===== src/rtl/mux_nx1_stream.sv =====
// rtl/mux_nx1_stream.sv - N-input stream multiplexer with manual and round-robin selection
// Registered single-stage output; full throughput with simultaneous drain and load.
module mux_nx1_stream #(
  parameter  int WIDTH = 8,
  parameter  int N     = 4,
  localparam int SELW  = $clog2(N)
) (
  input  logic                 clk,
  input  logic                 rst_n,
  input  logic [N*WIDTH-1:0]   in_data,
  input  logic [N-1:0]         in_valid,
  output logic [N-1:0]         in_ready,
  input  logic [SELW-1:0]      sel,
  input  logic                 mode,
  output logic [WIDTH-1:0]     out_data,
  output logic [SELW-1:0]      out_chan,
  output logic                 out_valid,
  input  logic                 out_ready
);

  logic [WIDTH-1:0] out_data_q, out_data_d;
  logic [SELW-1:0]  out_chan_q, out_chan_d;
  logic             out_valid_q, out_valid_d;
  logic [SELW-1:0]  rr_ptr_q, rr_ptr_d;

  logic             grant_vld;
  logic [SELW-1:0]  grant_idx;
  logic [SELW-1:0]  rr_idx;
  logic [WIDTH-1:0] grant_data;
  logic             load_en;
  logic             xfer;

  // Round-robin scans from farthest to nearest so the channel closest after rr_ptr wins.
  always_comb begin
    grant_vld = 1'b0;
    grant_idx = '0;
    rr_idx    = '0;
    if (!mode) begin
      for (int i = 0; i < N; i++) begin
        if (sel == SELW'(i) && in_valid[i]) begin
          grant_vld = 1'b1;
          grant_idx = SELW'(i);
        end
      end
    end else begin
      for (int k = N; k >= 1; k--) begin
        rr_idx = SELW'((int'(rr_ptr_q) + k) % N);
        if (in_valid[rr_idx]) begin
          grant_vld = 1'b1;
          grant_idx = rr_idx;
        end
      end
    end
  end

  assign load_en = ~out_valid_q | out_ready;
  assign xfer    = rst_n & load_en & grant_vld;

  always_comb begin
    grant_data = '0;
    in_ready   = '0;
    for (int i = 0; i < N; i++) begin
      if (grant_idx == SELW'(i)) begin
        grant_data  = in_data[i*WIDTH +: WIDTH];
        in_ready[i] = xfer;
      end
    end
  end

  always_comb begin
    out_data_d  = out_data_q;
    out_chan_d  = out_chan_q;
    out_valid_d = out_valid_q;
    rr_ptr_d    = rr_ptr_q;
    if (xfer) begin
      out_data_d  = grant_data;
      out_chan_d  = grant_idx;
      out_valid_d = 1'b1;
      if (mode) begin
        rr_ptr_d = grant_idx;
      end
    end else if (out_ready) begin
      out_valid_d = 1'b0;
    end
  end

  always_ff @(posedge clk) begin
    if (!rst_n) begin
      out_data_q  <= '0;
      out_chan_q  <= '0;
      out_valid_q <= 1'b0;
      rr_ptr_q    <= SELW'(N - 1);
    end else begin
      out_data_q  <= out_data_d;
      out_chan_q  <= out_chan_d;
      out_valid_q <= out_valid_d;
      rr_ptr_q    <= rr_ptr_d;
    end
  end

  assign out_data  = out_data_q;
  assign out_chan  = out_chan_q;
  assign out_valid = out_valid_q;

endmodule

===== config.mk =====
export PLATFORM = asap7
export DESIGN_NAME = mux_nx1_stream
export DESIGN_NICKNAME = d
export VERILOG_FILES = /design/src/rtl/mux_nx1_stream.sv
export SDC_FILE = /design/constraint.sdc
export NUM_CORES = 1
export LEC_CHECK = 0
export ABC_CLOCK_PERIOD_IN_PS = 560
export BUFFER_PORTS_ARGS = -buffer_cell BUFx2_ASAP7_75t_R
export CAP_MARGIN = 20
export CORE_ASPECT_RATIO = 2
export CORE_MARGIN = 0.5
export CORE_UTILIZATION = 45
export CORNER = TC
export DETAILED_ROUTE_END_ITERATION = 10
export GPL_TIMING_DRIVEN = 0
export PLACE_DENSITY = 0.78
export RECOVER_POWER = 100
export SLEW_MARGIN = 0
export SYNTH_ARGS = -nofsm -noshare
export SYNTH_HDL_FRONTEND = slang
export SYNTH_SLANG_ARGS = --single-unit

===== constraint.sdc =====
# times in ps, capacitances in fF
create_clock -name clk -period 560 [get_ports clk]
set_input_delay 112 -clock clk [delete_from_list [all_inputs] [get_ports clk]]
set_output_delay 112 -clock clk [all_outputs]
set_load 3 [all_outputs]

==> metrics.cfg, run 1 <==
[detailed_routing]
firstDrtPassIters=4
routed_wl_microns=315
via_per_inst=5.50
drt_iter0_drc=32
ant_nets=0
drc=0
wl_per_cell_microns=1.19
num_vias=1457

[place]
io_buffers=56
dp_slack_ps=65.9
hpwlAfterDp_microns=273
dp.cells=261
post_dp_cell_area_sq_um=22.9
routabilityCongestion=0.539

[floorplan]
coreArea_sq_um=36.9
dieArea_sq_um=51.8
fp.dieH_microns=9.69
io_pins=57
start_util_pct=46.1
die_w_microns=5.34
rows=32

[pwr]
p_sw_mw=0.0317
combPwrFrac_pct=47.2
seqPwrFrac_pct=36.0
clock_power_share_pct=16.7
ir_worst_vdd_v=0.00155
p_sw_share_pct=33.6
p_per_area_nw_per_um2=4080
leakage_nw=17.9
intPower_mw=0.0628

[worst_setup_path]
startpoint_type=input pin
worstSetupEndpointType=primary output
r2r-start=rr_ptr_q[0]$_SDFFE_PN1P_
cp_max_fo=10
crit_top_cell=BUFx2
reg2reg_slack_ps=226
critical_path_required_ps=448
path_class=in2out
crit_start=mode
reg2reg_to=out_data[3]$_SDFFE_PN0P_
crit_path_top_delay_cell=OR5x1
max_stage_delay_ps=50
crit_arrival_ps=390
crit_end=in_ready[1]
rr_worst_depth=8
cp_cell_sequence=BUFx2 > INVx1 > OR5x1 > OA211x2 > BUFx2 > OA21x2 > BUFx2 > AND3x1 > BUFx2

[sta]
slew_headroom_pct=81.0
period_share_pct=89.6
worstMarginPinSlew_ps=60.8
drv_slew=0
setup-tns-final_ps=0
hold_viol_final=0
skew_ps=3.23
setup_viol=0
grt_setup_unrepaired=no
fmax_mhz=1990
setup_slack_ps=58.4
finalCriticalPeriod_ps=502

[layout]
multi_input_area_sq_um=11.3
final_util_pct=62.8
areaGrowthSynthToFinish_pct=36.3
antennaDiodeCount=0
drive_gt1_share_pct=55.7
design_area_sq_um=23.2
nets=244
regArea_sq_um=3.79
fillers=237
final_cells=265

[yosys]
synth_most_common_cell=AND2x2
synthFlopType=DFFHQNx1
synth_area_leaders=DFFHQNx1, AND2x2, AO221x1
synth_area_sq_um=17.0
synthCells=141
synthArstFlopShare_pct=0
synth.avg_cell_area_sq_um=0.120
synth-adder-area-share_pct=0
synth_simple_gate_area_share_pct=27.4
synth_seq_cells=13
synth_nets=183
netlist_top_cells_count=AND2x2, INVx1, AND3x1, AO221x1, DFFHQNx1
synth_top_area_share_pct=22.3
synth_comb_area_leader=compound AO/OA/AOI/OAI gates
synth-compound-area-share_pct=39.3
synth.distinct_cells=24
synth_xor_area_share_pct=0
synth_area_leader_cell=DFFHQNx1
synth_warnings=1
ys_seq_area_share_pct=22.3

[clocking]
cts-hold-fix-buffers=0
cts_tree=built
path_clk_slew_ps=24
h-tree-depth=1
cts_buffers=3
cts_sinks=13
root_buffer=BUFx2
cts_resized=0
postCtsSetupRepairBufs=0
clock_latency_ps=41
cts_buffer_depth=2

[worst_hold_path]
hold_class=reg2reg
hp-start=out_valid$_SDFFE_PN0P_
whs_path_depth=2

[grt]
grt-ovfl-total=0
grt_start_max_net_pins=11
grt_pass1_vias=1420
grt_pass1_wl_microns=543
grt_use_total_pct=8.02

[run_status]
status=finished, final reports clean

[flow_run]
cap_violations=0

==> final cells by class <==
| class | instances | area share [%] |
|---|---|---|
| Clock buffer | 4 | 1.26 |
| Timing Repair Buffer | 56 | 17.6 |
| Tap cell | 64 | 8.06 |
| Sequential cell | 13 | 16.4 |
| Buffer | 11 | 4.41 |
| Multi-Input combinational cell | 98 | 48.7 |
| Inverter | 19 | 3.59 |
==> cell families (layout without fill, tap and decap cells) <==
kind of cell | Yosys count | in the layout
simple gates | 51 | 51
compound gates | 47 | 47
buf+inv | 30 | 90
flops | 13 | 13
==> per-layer routing <==
metal	global-route usage [%]	wire [microns]	vias to the layer above
M1	-	-	632
M2	16.7	120	708
M3	16.2	151	97
M4	3.36	34	20
M5	2.78	9	0
M6	0	0	0
M7	0	0	-
==> state kept, by name, summed over array words and instances, names as in the netlist <==
signal     cells
out_data       8
rr_ptr_q       2
out_chan       2
out_valid      1
==> critical path: cells and delay by family <==
kind                   cells  cell delay, ps
buffers and inverters      5             135
and+or+nand+nor            2              77
AOI/OAI and AO/OA          2              63
==> metrics by stage <==
stage | hold slack, ps | power, mW
2_1_floorplan | 63.2 | 0.0680
3_3_place_gp | 65.5 | 0.0800
3_5_place_dp | 66.3 | 0.0804
4_1_cts | 67.1 | 0.0953
5_1_grt | 71.1 | 0.0979
6_report | 67.1 | 0.0945
==> worst min path at each step <==
stage,end,slack [ps]
2_1_floorplan,out_valid$_SDFFE_PN0P_,63
6_report,out_valid$_SDFFE_PN0P_,67
3_5_place_dp,out_valid$_SDFFE_PN0P_,66
5_1_grt,out_chan[1]$_SDFFE_PN0P_,71
4_1_cts,out_valid$_SDFFE_PN0P_,67
3_3_place_gp,out_valid$_SDFFE_PN0P_,66
==> placed cells by master (no fill, tap or decap) <==
master    instances
DFFHQNx1         13
OA21x2            3
AND4x1            1
AND3x1           14
BUFx6f            3
NAND2x1           5
AO221x2           3
AND2x2           22
OA211x2           3
AO221x1          13
BUFx2            68
NOR2x1            3
AO21x1            8
OR5x1             2
OR3x1             3
OA22x2            1
AO32x1            2
AO31x2            8
AOI21x1           3
INVx1            19
AND2x4            1
OAI21x1           3
==> power groups by stage <==
stage	Combinational (mW)	Sequential [mW]	Clock [mW]
2_1_floorplan	0.0329	0.0351	0
3_3_place_gp	0.0448	0.0352	0
3_5_place_dp	0.0452	0.0352	0
4_1_cts	0.0452	0.0341	0.0160
5_1_grt	0.0468	0.0343	0.0167
6_report	0.0447	0.0341	0.0158
Power figures use the tool's default switching activity.
==> inputs of run 2 (changes only) <==
Settings changed: CELL_PAD_IN_SITES_DETAIL_PLACEMENT from default to 0, CELL_PAD_IN_SITES_GLOBAL_PLACEMENT from default to 1, CORE_UTILIZATION 45 to 39, PLACE_DENSITY 0.78 to 0.88.
==> run 2 against run 1 <==
Routed wire length rose by 7.9%. Clock skew fell by 0.79 ps. Non-clock buffer count did not move. Fmax fell by 0.38%. Worst hold slack got worse by 0.87 ps. Via count rose by 0.21%. Sequential share of layout area fell by 0.082 points. First-iteration DRC count fell by 13%. Sequential power barely moved. Final cell count rose by 1.5%. Global-route usage fell by 0.58 points. Critical endpoint is now in_ready[0]. Largest cell class unchanged.
==> metrics.cfg, run 2 (synthesis results as in run 1) <==
[run_status]
status=finished, final reports clean  ; unchanged

[sta]
setup_slack_ps=56.5  ; was 58.4 ps
whs_ps=66.3  ; was 67.1 ps
setup_viol=0  ; unchanged
grt_setup_unrepaired=no  ; unchanged
fmax_mhz=1990  ; about the same
worstMarginPinSlew_ps=61.6  ; was 60.8 ps
hold_viol_final=0  ; unchanged
drv_slew=0  ; unchanged
slew_headroom_pct=80.7  ; was 81.0%
setup-tns-final_ps=0  ; unchanged
finalCriticalPeriod_ps=503  ; was 502 ps
skew_ps=2.45  ; was 3.23 ps
period_share_pct=89.9  ; was 89.6%

[pwr]
leakage_nw=17.9  ; unchanged
p_per_area_nw_per_um2=4070  ; was 4080 nW/um^2
power.total_mw=0.0948  ; was 0.0945 mW
ir_worst_vdd_v=0.00150  ; was 0.00155 V

[worst_setup_path]
critical_path_required_ps=448  ; about the same
max_stage_delay_ps=51  ; was 50 ps
worstPathBufferInverterCount=5  ; unchanged
worstSetupEndpointType=primary output  ; unchanged
cp_cell_sequence=BUFx2 > INVx1 > OR5x1 > OA211x2 > BUFx2 > OA21x2 > BUFx2 > AND3x1 > BUFx2  ; unchanged
crit_top_cell=BUFx2  ; unchanged
crit_arrival_ps=391  ; was 390 ps
reg2reg_slack_ps=224  ; was 226 ps
path_class=in2out  ; unchanged
cp_top_family=buffers and inverters  ; unchanged
cp_max_fo=10  ; unchanged
crit_path_top_delay_cell=OR5x1  ; unchanged
startpoint_type=input pin  ; unchanged

[grt]
grt_util_m4_pct=2.38  ; was 3.36%
grt_util_m2_pct=19.1  ; was 16.7%
gr-usage-m3_pct=13.2  ; was 16.2%
busiest_layer=M2  ; unchanged
grt-ovfl-total=0  ; unchanged
grt_pass1_vias=1429  ; was 1420
grt_pass1_wl_microns=575  ; was 543 microns
grt_use_total_pct=7.44  ; was 8.02%
grt_start_max_net_pins=11  ; unchanged

[floorplan]
coreArea_sq_um=42.1  ; was 36.9 sq um
start_util_pct=40.3  ; was 46.1%
die_w_microns=5.67  ; was 5.34 microns
io_pins=57  ; unchanged
rows=34  ; was 32
fp.dieH_microns=10.3  ; was 9.69 microns
dieArea_sq_um=58.5  ; was 51.8 sq um

[clocking]
cts_sinks=13  ; unchanged
cts_resized=0  ; unchanged
postCtsSetupRepairBufs=0  ; unchanged
root_buffer=BUFx2  ; unchanged
cts_tree=built  ; unchanged
cts-hold-fix-buffers=0  ; unchanged
cts_buffer_depth=2  ; unchanged
path_clk_slew_ps=23  ; was 24 ps
clock_latency_ps=41  ; about the same
h-tree-depth=1  ; unchanged
cts_buffers=3  ; unchanged

[detailed_routing]
via_per_inst=5.43  ; was 5.50
wl_per_cell_microns=1.26  ; was 1.19 microns
routed_wl_microns=340  ; was 315 microns
ant_nets=0  ; unchanged
num_vias=1460  ; was 1457
firstDrtPassIters=4  ; unchanged
drc=0  ; unchanged
drt_iter0_drc=28  ; was 32

[layout]
drive_gt1_share_pct=55.7  ; unchanged
final_cell_mix=BUFx2, AND2x2, INVx1  ; unchanged
largest_reg_flops=8  ; unchanged
areaGrowthSynthToFinish_pct=37.0  ; was 36.3%
antennaDiodeCount=0  ; unchanged
final_common_cell=BUFx2  ; unchanged
nets=244  ; unchanged

[place]
hpwlAfterDp_microns=288  ; was 273 microns
io_buffers=56  ; unchanged
dp_slack_ps=64.6  ; was 65.9 ps
routabilityCongestion=0.547  ; was 0.539

[flow_run]
cap_violations=0  ; unchanged

[worst_hold_path]
hold_class=reg2reg  ; unchanged

## run 2: cell counts in the layout (fill, tap and decap cells not counted)
Identical to the previous run, type by type.
## run 2: path summary, 6_finish.rpt
check	from	endpoint	cells past startpoint
worst max-delay path	mode	in_ready[0]	9
worst min register to register	out_valid$_SDFFE_PN0P_	out_valid$_SDFFE_PN0P_	2
worst min-delay path	out_valid$_SDFFE_PN0P_	out_valid$_SDFFE_PN0P_	2
worst max register to register	rr_ptr_q[1]$_SDFFE_PN1P_	out_data[1]$_SDFFE_PN0P_	9
## run 2: power by group
group | switching (mW) | total [mW] | internal [mW] | leakage, nW
logic | 0.0220 | 0.0448 | 0.0228 | 14.7
registers | 0.00132 | 0.0341 | 0.0328 | 2.93
clock network | 0.00863 | 0.0159 | 0.00725 | 0.273
## run 2: routing by layer
metal,part of all wire (%),wire length (microns)
M2,41,139
M3,46,156
M4,11,36
M5,2.4,8
M6,0,0
M7,0,0
## run 2: worst min-delay path, stage by stage (launching register included)
cell and delay, ps:
DFFHQNx1 57, OR3x1 18, NAND2x1 7
## run 2: per-stage QoR
stage	cells	utilization (%)	instance area [sq um]
after detailed placement	265	54.7	23.1
after global routing	269	55.2	23.3
after global placement	265	54.7	23.1
after CTS	269	55.4	23.3
after floorplan	141	-	17.0
final	269	55.2	23.3
## run 2: cell type report
type,count,area [sq um]
Buffer,11,1.02
Tap cell,68,1.98
Sequential cell,13,3.79
Clock buffer,4,0.292
Timing Repair Buffer,56,4.08
Fill cell,262,18.9
Multi-Input combinational cell,98,11.3
Inverter,19,0.831
==> inputs of run 3 (changes only) <==
Settings changed: ABC_AREA from default to 1, CORE_UTILIZATION 39 to 42, PLACE_DENSITY 0.88 to 0.89.
==> run 3 against run 2 <==
Clock power increased by 40%. Clock skew fell by 1.1 ps. Largest cell class unchanged. Via count up 18%. Critical endpoint unchanged. Final cell count up 25%. Sequential power about the same. Synthesized cell count grew 42%.
==> metrics.cfg, run 3 <==
[grt]
grt_pass1_wl_microns=713  ; was 575 microns
grt_start_max_net_pins=11  ; unchanged
grt-ovfl-total=0  ; unchanged
grt_pass1_vias=1792  ; was 1429
grt_use_total_pct=7.62  ; was 7.44%

[floorplan]
fp.dieH_microns=11.4  ; was 10.3 microns
io_pins=57  ; unchanged
coreArea_sq_um=52.6  ; was 42.1 sq um
dieArea_sq_um=70.8  ; was 58.5 sq um
start_util_pct=43.3  ; was 40.3%
rows=38  ; was 34
die_w_microns=6.21  ; was 5.67 microns

[worst_setup_path]
path_class=reg2out  ; was in2out
cp_cell_sequence=BUFx6f > NOR2x2 > NOR2x2 > NOR2x1 > AOI21x1 > OAI21x1 > AOI21x1 > INVx1 > BUFx4f > NAND2x1 > NOR2x1 > BUFx2  ; was BUFx2 > INVx1 > OR5x1 > OA211x2 > BUFx2 > OA21x2 > BUFx2 > AND3x1 > BUFx2
r2r-start=rr_ptr_q[0]$_SDFFE_PN1P_  ; was rr_ptr_q[1]$_SDFFE_PN1P_
critical_path_required_ps=448  ; about the same
crit_path_top_delay_cell=DFFHQNx1  ; was OR5x1
startpoint_type=register  ; was input pin
max_stage_delay_ps=77  ; was 51 ps
cp_max_fo=10  ; unchanged
reg2reg_to=out_data[6]$_SDFFE_PN0P_  ; was out_data[1]$_SDFFE_PN0P_
worstSetupEndpointType=primary output  ; unchanged
crit_arrival_ps=408  ; was 391 ps
worstPathBufferInverterCount=4  ; was 5
reg2reg_slack_ps=176  ; was 224 ps
cp_top_family=buffers and inverters  ; unchanged
rr_worst_depth=13  ; was 9

[sta]
setup_slack_ps=39.6  ; was 56.5 ps
skew_ps=1.38  ; was 2.45 ps
drv_slew=0  ; unchanged
slew_headroom_pct=72.9  ; was 80.7%
fmax_mhz=1920  ; was 1990 MHz
worstMarginPinSlew_ps=86.9  ; was 61.6 ps
finalCriticalPeriod_ps=520  ; was 503 ps
hold_viol_final=0  ; unchanged
period_share_pct=92.9  ; was 89.9%
grt_setup_unrepaired=no  ; unchanged
setup-tns-final_ps=0  ; unchanged
setup_viol=0  ; unchanged

[layout]
final_util_pct=55.6  ; was 55.2%
final_cell_mix=BUFx2, INVx1, NAND2x1  ; was BUFx2, AND2x2, INVx1
nets=303  ; was 244
antennaDiodeCount=0  ; unchanged
largest_reg_flops=8  ; unchanged
design_area_sq_um=29.3  ; was 23.3 sq um
areaGrowthSynthToFinish_pct=28.5  ; was 37.0%
drive_gt1_share_pct=31.9  ; was 55.7%
final_common_cell=BUFx2  ; unchanged

[detailed_routing]
wl_per_cell_microns=1.21  ; was 1.26 microns
num_vias=1726  ; was 1460
drc=0  ; unchanged
firstDrtPassIters=2  ; was 4
routed_wl_microns=405  ; was 340 microns
ant_nets=0  ; unchanged
drt_iter0_drc=19  ; was 28
via_per_inst=5.14  ; was 5.43

[yosys]
synth_seq_cells=13  ; unchanged
netlist_top_cells_count=INVx1, NAND2x1, NAND3x1, NOR2x1, AOI21x1  ; was AND2x2, INVx1, AND3x1, AO221x1, DFFHQNx1
synth_nets=242  ; was 183
synth.distinct_cells=24  ; unchanged
synth_top_area_share_pct=19.7  ; was 22.3%
synthFlopType=DFFHQNx1  ; unchanged
synthArstFlopShare_pct=0  ; unchanged
synth_warnings=1  ; unchanged
synthCells=200  ; was 141
synth_area_sq_um=22.8  ; was 17.0 sq um
synth_area_leaders=NAND3x1, DFFHQNx1, NAND2x1  ; was DFFHQNx1, AND2x2, AO221x1
synth_area_leader_cell=NAND3x1  ; was DFFHQNx1
ys_seq_area_share_pct=16.6  ; was 22.3%
synth.avg_cell_area_sq_um=0.114  ; was 0.120 sq um

[clocking]
cts-hold-fix-buffers=0  ; unchanged
h-tree-depth=1  ; unchanged
root_buffer=BUFx2  ; unchanged
cts_buffers=3  ; unchanged
cts_tree=built  ; unchanged
clock_latency_ps=42  ; was 41 ps
path_clk_slew_ps=23  ; about the same
cts_buffer_depth=2  ; unchanged
postCtsSetupRepairBufs=0  ; unchanged
cts_resized=0  ; unchanged
cts_sinks=13  ; unchanged

[run_status]
status=finished, final reports clean  ; unchanged

[place]
hpwlAfterDp_microns=354  ; was 288 microns
io_buffers=56  ; unchanged
routabilityCongestion=0.479  ; was 0.547
post_dp_cell_area_sq_um=29.1  ; was 23.1 sq um
dp_slack_ps=56.8  ; was 64.6 ps

[pwr]
ir_worst_vdd_v=0.00229  ; was 0.00150 V
seqPwrFrac_pct=26.5  ; was 36.0%
leakage_nw=21.4  ; was 17.9 nW
p_per_area_nw_per_um2=4370  ; was 4070 nW/um^2
intPower_mw=0.0737  ; was 0.0628 mW
p_sw_share_pct=42.4  ; was 33.8%
p_sw_mw=0.0543  ; was 0.0320 mW
clock_power_share_pct=17.4  ; was 16.8%
combPwrFrac_pct=56.2  ; was 47.3%

[worst_hold_path]
whs_path_depth=2  ; unchanged
hp-start=out_chan[1]$_SDFFE_PN0P_  ; was out_valid$_SDFFE_PN0P_
hold_class=reg2reg  ; unchanged
min_to=out_chan[1]$_SDFFE_PN0P_  ; was out_valid$_SDFFE_PN0P_

[flow_run]
cap_violations=0  ; unchanged

## run 3: changes by cell type after synthesis, sizes merged, moves of 5 or more
cell	delta
AOI21	+12
AND3	-9
OAI21	+6
OR3	+5
NAND2	+27
AND2	-19
AO221	-16
INV	+14
AO31	-8
NOR2	+20
NAND3	+28
## run 3: worst max path at each step
stage	cells after the start	to	start
3_5_place_dp	13	in_ready[2]	in_valid[0]
3_3_place_gp	13	in_ready[2]	in_valid[0]
5_1_grt	12	in_ready[0]	rr_ptr_q[0]$_SDFFE_PN1P_
4_1_cts	12	in_ready[2]	rr_ptr_q[0]$_SDFFE_PN1P_
6_report	12	in_ready[0]	rr_ptr_q[0]$_SDFFE_PN1P_
2_1_floorplan	11	in_ready[2]	in_valid[0]
## run 3: power groups by stage
stage / logic, mW / clock network, mW / registers, mW
floorplan: 0.0593 / 0 / 0.0348
global placement: 0.0731 / 0 / 0.0350
detailed placement: 0.0736 / 0 / 0.0350
CTS: 0.0738 / 0.0225 / 0.0339
global route: 0.0757 / 0.0231 / 0.0341
finish: 0.0719 / 0.0222 / 0.0339
## run 3: kinds of logic (layout without fill, tap and decap cells)
family                    count (synthesis)  after routing  share of synthesized area, %
DFF                                      13             13                          16.6
xor gates and xnor gates                  2              2                          1.41
AOI/OAI and AO/OA                        38             38                          17.8
and+or+nand+nor                         104            104                          51.3
buffers and inverters                    43            103                          12.9
## run 3: cell type report
type                            instances  area (sq um)
Clock buffer                            4         0.423
Inverter                               33          1.46
Timing Repair Buffer                   56          4.08
Sequential cell                        13          3.79
Buffer                                 10          1.34
Fill cell                             318          23.4
Multi-Input combinational cell        144          16.0
Tap cell                               76          2.22
## run 3: layer usage
layer	vias to the layer above	global-route usage [%]	wire length, microns
M6	0	0	0
M3	80	15.5	200
M2	864	17.7	160
M5	0	2.12	11
M7	-	0	0
M1	761	-	-
M4	21	1.65	32
## run 3: metrics by stage
stage,hold WS [ps],std cells,total power [mW]
2_1_floorplan,61.5,200,0.0940
3_3_place_gp,62.9,332,0.108
3_5_place_dp,64.2,332,0.109
4_1_cts,63.8,336,0.130
5_1_grt,66.5,336,0.133
6_report,64.9,336,0.128
## run 3: tightest hold or removal path, cell delays in order, from the launching register on
cell and delay, ps:
DFFHQNx1 55, OR3x1 19, NAND2x1 7
